==> src/rtl/ex_muldiv_if.sv <==
// ---------------------------------------------------------------------------
// ex_muldiv_if : issue/result bundle between the EX stage and the HI/LO
//                multiply/divide unit.
//
//   master (EX stage)  drives : start, func, isSign, A, B, flush
//                      reads  : busy, done, divByZero, HI, LO
//   slave  (ex_muldiv) is the mirror image.
// ---------------------------------------------------------------------------
interface ex_muldiv_if #(
  parameter int WIDTH = 32
);
  logic             start;
  logic [2:0]       func;
  logic             isSign;
  logic [WIDTH-1:0] A;
  logic [WIDTH-1:0] B;
  logic             flush;
  logic             busy;
  logic             done;
  logic             divByZero;
  logic [WIDTH-1:0] HI;
  logic [WIDTH-1:0] LO;

  modport master (
    output start, func, isSign, A, B, flush,
    input  busy, done, divByZero, HI, LO
  );

  modport slave (
    input  start, func, isSign, A, B, flush,
    output busy, done, divByZero, HI, LO
  );
endinterface

==> src/rtl/ex_muldiv.sv <==
// ---------------------------------------------------------------------------
// ex_muldiv : multi-cycle HI/LO multiply/divide unit for the EX stage.
//
// Ports
//   clk   : clock
//   rst   : synchronous active-high reset
//   md    : ex_muldiv_if.slave
//             start/func/isSign/A/B : operation issue (accepted only in IDLE)
//             flush                 : cancels the in-flight operation
//             busy                  : registered, operation in flight
//             done / divByZero      : one-cycle pulses after commit
//             HI / LO               : architectural registers (direct)
//
// Operations: MULT (MUL_STAGES edges), DIV (WIDTH step edges + 1 fix edge),
// DIV by zero (1 edge), MTHI/MTLO (same edge, no busy, no done).
//
// Optional feature macro: MD_MADD_EN
//   defined   : func 101/110 perform MADD/MSUB into {HI,LO}
//   undefined : func 101/110 are ignored, no accumulate hardware
// ---------------------------------------------------------------------------
module ex_muldiv #(
  parameter int WIDTH      = 32,
  parameter int MUL_STAGES = 3
) (
  input logic         clk,
  input logic         rst,
  ex_muldiv_if.slave  md
);

  localparam int CNT_W = $clog2(WIDTH + MUL_STAGES + 1);

  localparam logic [2:0] F_MULT = 3'b001;
  localparam logic [2:0] F_DIV  = 3'b010;
  localparam logic [2:0] F_MTHI = 3'b011;
  localparam logic [2:0] F_MTLO = 3'b100;
`ifdef MD_MADD_EN
  localparam logic [2:0] F_MADD = 3'b101;
  localparam logic [2:0] F_MSUB = 3'b110;
`endif

  typedef enum logic [2:0] {
    S_IDLE,
    S_MUL,
    S_DIV,
    S_FIX,
    S_DZ
  } state_t;

  state_t             state_q, state_d;
  logic [CNT_W-1:0]   cnt_q, cnt_d;
  logic [WIDTH-1:0]   a_q, a_d;
  logic [WIDTH-1:0]   b_q, b_d;
  logic               sign_q, sign_d;
  logic [WIDTH-1:0]   rem_q, rem_d;
  logic [WIDTH-1:0]   quo_q, quo_d;
  logic [WIDTH-1:0]   hi_q, hi_d;
  logic [WIDTH-1:0]   lo_q, lo_d;
  logic               busy_q, busy_d;
  logic               done_q, done_d;
  logic               dz_q, dz_d;
`ifdef MD_MADD_EN
  logic               madd_q, madd_d;
  logic               msub_q, msub_d;
`endif

  // -------------------------------------------------------------------------
  // Multiplier: product of the latched operands, then a register chain so
  // the synthesis tool can retime the multiplier across MUL_STAGES-1 stages.
  // Operands are stable for the whole MUL state, so the last stage always
  // holds the correct product by the commit edge.
  // -------------------------------------------------------------------------
  logic [2*WIDTH-1:0] a_ext, b_ext, prod_comb, prod_final, mul_result;

  assign a_ext     = sign_q ? {{WIDTH{a_q[WIDTH-1]}}, a_q} : {{WIDTH{1'b0}}, a_q};
  assign b_ext     = sign_q ? {{WIDTH{b_q[WIDTH-1]}}, b_q} : {{WIDTH{1'b0}}, b_q};
  assign prod_comb = a_ext * b_ext;

  generate
    if (MUL_STAGES == 1) begin : g_prod_comb
      assign prod_final = prod_comb;
    end else begin : g_prod_pipe
      logic [2*WIDTH-1:0] pipe_q [MUL_STAGES-1];
      logic [2*WIDTH-1:0] pipe_d [MUL_STAGES-1];

      always_comb begin
        pipe_d[0] = prod_comb;
        for (int i = 1; i < MUL_STAGES - 1; i++) begin
          pipe_d[i] = pipe_q[i-1];
        end
      end

      always_ff @(posedge clk) begin
        for (int i = 0; i < MUL_STAGES - 1; i++) begin
          if (rst) pipe_q[i] <= '0;
          else     pipe_q[i] <= pipe_d[i];
        end
      end

      assign prod_final = pipe_q[MUL_STAGES-2];
    end
  endgenerate

`ifdef MD_MADD_EN
  always_comb begin
    mul_result = prod_final;
    if (madd_q)      mul_result = {hi_q, lo_q} + prod_final;
    else if (msub_q) mul_result = {hi_q, lo_q} - prod_final;
  end
`else
  assign mul_result = prod_final;
`endif

  // -------------------------------------------------------------------------
  // Divider datapath: restoring radix-2 on magnitudes. quo_q starts as |A|
  // and is shifted out MSB-first while quotient bits shift in at the LSB.
  // -------------------------------------------------------------------------
  logic [WIDTH-1:0] in_mag_a, mag_b;
  logic [WIDTH:0]   rem_sh, diff;
  logic             neg_quo, neg_rem;

  assign in_mag_a = (md.isSign && md.A[WIDTH-1]) ? -md.A : md.A;
  assign mag_b    = (sign_q && b_q[WIDTH-1]) ? -b_q : b_q;
  assign rem_sh   = {rem_q, quo_q[WIDTH-1]};
  assign diff     = rem_sh - {1'b0, mag_b};
  assign neg_quo  = sign_q & (a_q[WIDTH-1] ^ b_q[WIDTH-1]);
  assign neg_rem  = sign_q & a_q[WIDTH-1];

  // -------------------------------------------------------------------------
  // Control FSM
  // -------------------------------------------------------------------------
  always_comb begin
    state_d = state_q;
    cnt_d   = cnt_q;
    a_d     = a_q;
    b_d     = b_q;
    sign_d  = sign_q;
    rem_d   = rem_q;
    quo_d   = quo_q;
    hi_d    = hi_q;
    lo_d    = lo_q;
    busy_d  = busy_q;
    done_d  = 1'b0;
    dz_d    = 1'b0;
`ifdef MD_MADD_EN
    madd_d  = madd_q;
    msub_d  = msub_q;
`endif

    case (state_q)
      S_IDLE: begin
        // Operand registers track the inputs while idle; the value captured
        // at the accepting edge is what the operation then works on.
        a_d    = md.A;
        b_d    = md.B;
        sign_d = md.isSign;
        cnt_d  = '0;
        rem_d  = '0;
        quo_d  = in_mag_a;
        busy_d = 1'b0;
        if (md.start) begin
          case (md.func)
            F_MULT: begin
              state_d = S_MUL;
              busy_d  = 1'b1;
`ifdef MD_MADD_EN
              madd_d  = 1'b0;
              msub_d  = 1'b0;
`endif
            end
`ifdef MD_MADD_EN
            F_MADD: begin
              state_d = S_MUL;
              busy_d  = 1'b1;
              madd_d  = 1'b1;
              msub_d  = 1'b0;
            end
            F_MSUB: begin
              state_d = S_MUL;
              busy_d  = 1'b1;
              madd_d  = 1'b0;
              msub_d  = 1'b1;
            end
`endif
            F_DIV: begin
              state_d = (md.B == '0) ? S_DZ : S_DIV;
              busy_d  = 1'b1;
            end
            F_MTHI:  hi_d = md.A;
            F_MTLO:  lo_d = md.A;
            default: ;
          endcase
        end
      end

      S_MUL: begin
        cnt_d = cnt_q + CNT_W'(1);
        if (cnt_q == CNT_W'(MUL_STAGES - 1)) begin
          {hi_d, lo_d} = mul_result;
          done_d       = 1'b1;
          busy_d       = 1'b0;
          state_d      = S_IDLE;
        end
      end

      S_DIV: begin
        cnt_d = cnt_q + CNT_W'(1);
        if (diff[WIDTH]) begin
          rem_d = rem_sh[WIDTH-1:0];
          quo_d = {quo_q[WIDTH-2:0], 1'b0};
        end else begin
          rem_d = diff[WIDTH-1:0];
          quo_d = {quo_q[WIDTH-2:0], 1'b1};
        end
        if (cnt_q == CNT_W'(WIDTH - 1)) state_d = S_FIX;
      end

      S_FIX: begin
        // MIN / -1 falls out naturally: |MIN| negates back to MIN.
        lo_d    = neg_quo ? -quo_q : quo_q;
        hi_d    = neg_rem ? -rem_q : rem_q;
        done_d  = 1'b1;
        busy_d  = 1'b0;
        state_d = S_IDLE;
      end

      S_DZ: begin
        lo_d    = '1;
        hi_d    = a_q;
        done_d  = 1'b1;
        dz_d    = 1'b1;
        busy_d  = 1'b0;
        state_d = S_IDLE;
      end

      default: begin
        busy_d  = 1'b0;
        state_d = S_IDLE;
      end
    endcase

    // Flush overrides everything, including a same-cycle MTHI/MTLO and a
    // commit that would otherwise happen on this edge.
    if (md.flush) begin
      state_d = S_IDLE;
      busy_d  = 1'b0;
      done_d  = 1'b0;
      dz_d    = 1'b0;
      hi_d    = hi_q;
      lo_d    = lo_q;
    end
  end

  always_ff @(posedge clk) begin
    if (rst) begin
      state_q <= S_IDLE;
      cnt_q   <= '0;
      a_q     <= '0;
      b_q     <= '0;
      sign_q  <= 1'b0;
      rem_q   <= '0;
      quo_q   <= '0;
      hi_q    <= '0;
      lo_q    <= '0;
      busy_q  <= 1'b0;
      done_q  <= 1'b0;
      dz_q    <= 1'b0;
`ifdef MD_MADD_EN
      madd_q  <= 1'b0;
      msub_q  <= 1'b0;
`endif
    end else begin
      state_q <= state_d;
      cnt_q   <= cnt_d;
      a_q     <= a_d;
      b_q     <= b_d;
      sign_q  <= sign_d;
      rem_q   <= rem_d;
      quo_q   <= quo_d;
      hi_q    <= hi_d;
      lo_q    <= lo_d;
      busy_q  <= busy_d;
      done_q  <= done_d;
      dz_q    <= dz_d;
`ifdef MD_MADD_EN
      madd_q  <= madd_d;
      msub_q  <= msub_d;
`endif
    end
  end

  assign md.busy      = busy_q;
  assign md.done      = done_q;
  assign md.divByZero = dz_q;
  assign md.HI        = hi_q;
  assign md.LO        = lo_q;

endmodule

==> src/flat_wrapper.sv <==
// flat-port wrapper written by rule: the top's interface ports become plain ports
module ex_muldiv_flat 
#(
  parameter int WIDTH      = 32,
  parameter int MUL_STAGES = 3
)
  (clk, rst, md_start, md_func, md_isSign, md_A, md_B, md_flush, md_busy, md_done, md_divByZero, md_HI, md_LO);
  ex_muldiv_if #(.WIDTH(WIDTH)) md_i ();
  input logic clk;
  input logic rst;
  input wire logic [$bits(md_i.start)-1:0] md_start;
  input wire logic [$bits(md_i.func)-1:0] md_func;
  input wire logic [$bits(md_i.isSign)-1:0] md_isSign;
  input wire logic [$bits(md_i.A)-1:0] md_A;
  input wire logic [$bits(md_i.B)-1:0] md_B;
  input wire logic [$bits(md_i.flush)-1:0] md_flush;
  output wire logic [$bits(md_i.busy)-1:0] md_busy;
  output wire logic [$bits(md_i.done)-1:0] md_done;
  output wire logic [$bits(md_i.divByZero)-1:0] md_divByZero;
  output wire logic [$bits(md_i.HI)-1:0] md_HI;
  output wire logic [$bits(md_i.LO)-1:0] md_LO;
  assign md_i.start = md_start;
  assign md_i.func = md_func;
  assign md_i.isSign = md_isSign;
  assign md_i.A = md_A;
  assign md_i.B = md_B;
  assign md_i.flush = md_flush;
  assign md_busy = md_i.busy;
  assign md_done = md_i.done;
  assign md_divByZero = md_i.divByZero;
  assign md_HI = md_i.HI;
  assign md_LO = md_i.LO;
  ex_muldiv #(.WIDTH(WIDTH), .MUL_STAGES(MUL_STAGES)) u_core (.clk(clk), .rst(rst), .md(md_i));
endmodule
==> config.mk <==
export PLATFORM = asap7
export DESIGN_NAME = ex_muldiv_flat
export DESIGN_NICKNAME = d
export VERILOG_FILES = /design/src/rtl/ex_muldiv_if.sv /design/src/rtl/ex_muldiv.sv /design/src/flat_wrapper.sv
export SDC_FILE = /design/constraint.sdc
export NUM_CORES = 2
export LEC_CHECK = 0
export ABC_AREA = 0
export BUFFER_PORTS_ARGS = -buffer_cell BUFx2_ASAP7_75t_R
export CORE_MARGIN = 2
export CORE_UTILIZATION = 50
export CORNER = BC
export CTS_BUF_LIST = BUFx8_ASAP7_75t_R
export CTS_CLUSTER_SIZE = 16
export DETAILED_ROUTE_END_ITERATION = 10
export PLACE_DENSITY = 0.75
export SYNTH_ARGS = -nofsm -noshare
export SYNTH_HDL_FRONTEND = slang
export SYNTH_SLANG_ARGS = --single-unit
==> constraint.sdc <==
# times in ps, capacitances in fF
create_clock -name clk -period 2650 [get_ports clk]
set_input_delay 265 -clock clk [delete_from_list [all_inputs] [get_ports clk]]
set_output_delay 265 -clock clk [all_outputs]
set_load 3 [all_outputs]
==> results.env <==
OUTCOME='complete, no violations'
FINAL_NET_COUNT=9534
AREAGROWTHSYNTHTOFINISH_PCT=0.5060
CRITPATHREQUIREDTIME_PS=2706
YOSYSTOPAREACELLSHARE=0.2679
CTS_POST_SETUP_BUFFERS_INSERTED=0
LAYOUT_MIN_CYCLE_TIME_PS=1146
P_SW_mW=1.508
CRITPATHKIND='reg2reg'
WORST_HOLD_CLASS='reg2reg'
CPMOSTUSEDCELL='OA21x2_ASAP7_75t_R'
SYNTH.TOP_CELLS.BY_AREA='FAx1_ASAP7_75t_R (27%), NOR2x1_ASAP7_75t_R (11%), INVx1_ASAP7_75t_R (11%)'
WORST_IR_DROP_VDD_mV=3.094
CRITICAL_PATH_ARRIVAL_PS=1202
POWER_SWITCHING_SHARE=0.4818
DRC=0
STARTPOINT_TYPE='register'
CLOCK_TRANSITION_TIME_AT_THE_FLIP_FLOP_CLOCK_PINS_OF_THE_WORST_SETUP_AND_HOLD_PATHS_PS=13
VIA_DENSITY_PER_INSTANCE=7.587
GRT_FIRST_PASS_WIRELENGTH_MM=35.77
CLOCK-SKEW-FINAL_PS=6.618
CELL_COUNT_AFTER_SYNTHESIS=8454
INSERTION_DELAY_PS=68
CRIT_PATH_TOP_DELAY_CELL='FAx1_ASAP7_75t_R'
NUM_VIAS=65690
POWER_REPORT.INTERNAL_TOTAL_mW=1.621
P_COMB_FRAC=0.860
CP_TOP_FAMILY='adder cells'
CP_NUM_CELLS=33
CTSHTREEMAXLEVEL=2
FF2FF_PATH_DEPTH=33
TIMING_HOLD_VIOLATIONS_FINAL=0
CTS.HOLD.BUFFERS_ADDED=0
MAX_FREQ_MHz=872.4
POST_DRT_WL_PER_CELL_UM=2.745
SYNTH_TOP_FLOP_CELL='DFFHQNx1_ASAP7_75t_R'
SYNTH_FP_NETS=9755
TRITONCTS.NUM_BUFFERS=37
CORE-AREA_UM2=1855
TIMING.FINAL.CRIT_SHARE=0.4325
DRIVE_ABOVE_1_SHARE=0.2684
SYNTH.AVG_CELL_AREA_UM2=0.1108
REPORT.FINAL.SLEW_VIOL_COUNT=0
GROUTE.LAYER.M4.USAGE=0.06043
WORSTMARGINPINSLEW_PS=314.5
WORSTPATHMAXFANOUT=59
M3_USAGE=0.2536
GR-USAGE-M2=0.2834
CTS_REPAIR_RESIZE_COUNT=0
GLOBALROUTE.TOTALOVERFLOW=0
MAX-CLOCK-PATH-BUFFERS=3
GLOBALROUTE.BUSIESTLAYER='M2'
SYNTH_SEQUENTIAL_AREA_RATIO=0.1037
NETLIST_AREA_UM2=936.4
POWER.STATIC_LEAKAGE_nW=684.9
YS_TOP_CELLS_BY_COUNT='INVx1_ASAP7_75t_R (2314), FAx1_ASAP7_75t_R (1229), NOR2x1_ASAP7_75t_R (1206)'
CRITICAL_PATH.N_BUFFERS_INVERTERS=7
SYNTH.YOSYS.WARNINGS=1
RSZ0062_AT_GRT='no'
NUMBER_OF_NETS_WITH_ANTENNA_VIOLATIONS_AFTER_ROUTING=0
WL_MM=23.77
DIE_HEIGHT_UM=47.27
PLACEMENTROWS=159
GLOBAL_ROUTE.USAGE.TOTAL=0.1275
CTS_SINKS=333
SETUP-VIOLATIONS-FINAL=0
POWER_DENSITY_RELATIVE_TO_CELL_AREA_nW_PER_UM2=3325
HOLD-WORST-SLACK_PS=29.95
GRT_MAX_DEGREE=125
SYNTH.LARGEST_AREA_CELL='FAx1_ASAP7_75t_R'
START_UTIL=0.5049
CLOCKPOWERSHARE=0.049
SYNTH-ASYNC-RESET-RATIO=0
TRITONCTS='done'
HOLD_DEPTH=1
IO_BUFFER_COUNT=138
CLOCKROOTBUFFER='BUFx8_ASAP7_75t_R'
NUM_IO_PINS=139
SLEW-LIMIT-HEADROOM=0.01704
MAX_CAP_VIOL_COUNT=0
CRIT_PATH_END_KIND='register'
POWER_FRAC_SEQ=0.091
YS_FF_LATCH=333
DP_HPWL_MM=19.06
ANTENNA_CELLS_INSERTED=0
DR.PASS1.ITERS=6
FP.DIEAREA_UM2=2235
COUNT_LEADER_SYNTH='INVx1_ASAP7_75t_R'
SYNTH.DISTINCT_CELLS=40
GP_CONGESTION=0.6494
CRIT_PATH_MAX_INCR_DELAY_PS=117
SETUP-TNS-FINAL_PS=0
DETAILEDROUTE.FIRSTITERATIONVIOLATIONS=1720
P_TOTAL_mW=3.129
DIE_W_UM=47.27
GRT_PASS1_VIAS=61520
layout make-up:
| class | count | area [µm²] |
|---|---|---|
| Sequential cell | 333 | 97.13 |
| Multi-Input combinational cell | 5322 | 702.7 |
| Inverter | 2314 | 101.2 |
| Clock buffer | 45 | 7.873 |
| Fill cell | 9021 | 913.5 |
| Tap cell | 398 | 11.61 |
| Timing Repair Buffer | 225 | 18.79 |
| Clock inverter | 21 | 1.779 |
worst paths after layout:
path	start	to	slack [ps]
max	u_core.sign_q$_SDFFE_PP0P_	u_core.g_prod_pipe.pipe_q[0][63]$_SDFF_PP0_	1504
min	u_core.g_prod_pipe.pipe_q[0][20]$_SDFF_PP0_	u_core.g_prod_pipe.pipe_q[1][20]$_SDFF_PP0_	30
min reg2reg	u_core.g_prod_pipe.pipe_q[0][20]$_SDFF_PP0_	u_core.g_prod_pipe.pipe_q[1][20]$_SDFF_PP0_	30
max reg2reg	u_core.sign_q$_SDFFE_PP0P_	u_core.g_prod_pipe.pipe_q[0][63]$_SDFF_PP0_	1504
cells in the final DEF, fill, tap and decap left out, types with 184 or more instances in the layout:
master                netlist  final
MAJx2_ASAP7_75t_R         210    210
OA211x2_ASAP7_75t_R       184    184
OA21x2_ASAP7_75t_R        198    198
DFFHQNx1_ASAP7_75t_R      333    331
XNOR2x2_ASAP7_75t_R       568    568
XOR2x2_ASAP7_75t_R        268    268
INVx1_ASAP7_75t_R        2314   2323
FAx1_ASAP7_75t_R         1229   1229
AND2x2_ASAP7_75t_R        244    244
NAND2x1_ASAP7_75t_R       209    208
OR2x2_ASAP7_75t_R         221    221
NOR2x1_ASAP7_75t_R       1206   1206
power groups by stage:
stage	Sequential [mW]	Combinational, mW	Clock (mW)
2_1_floorplan	0.278	2.44	0
3_3_place_gp	0.290	2.64	0
3_5_place_dp	0.290	2.67	0
4_1_cts	0.284	2.67	0.153
5_1_grt	0.286	2.79	0.159
6_report	0.285	2.69	0.153
cells by family after synthesis:
logic type / share of synthesized area
xor gates and xnor gates: 0.1432
buffers and inverters: 0.1459
and+or+nand+nor: 0.2130
DFF: 0.1037
adders and majority gates: 0.2973
AOI/OAI and AO/OA: 0.09687
flip-flops by register name, summed over array words and instances (netlist names), 3 cells and up:
| signal | cells |
|---|---|
| u_core.md.LO | 32 |
| u_core.a_q | 32 |
| u_core.md.HI | 32 |
| u_core.quo_q | 32 |
| u_core.rem_q | 32 |
| u_core.state_q | 3 |
| u_core.cnt_q | 6 |
| u_core.b_q | 32 |
| u_core.g_prod_pipe.pipe_q | 128 |
metal layers:
metal  part of all wire  wire length, µm
M7              0.00025                6
M6              0.00084               20
M5                0.035              838
M4                 0.20             4649
M3                 0.48            11410
M2                 0.29             6844
per-stage QoR:
step	util	cells	area (µm²)	setup slack, ps
after floorplan	-	8454	936.4	1562
after global placement	0.5021	8591	931.1	1529
after detailed placement	0.5021	8591	931.1	1518
after CTS	0.5073	8657	940.8	1518
after global routing	0.5074	8658	941.1	1476
final	0.5074	8658	941.1	1504
(Power assumes the default switching activity.)
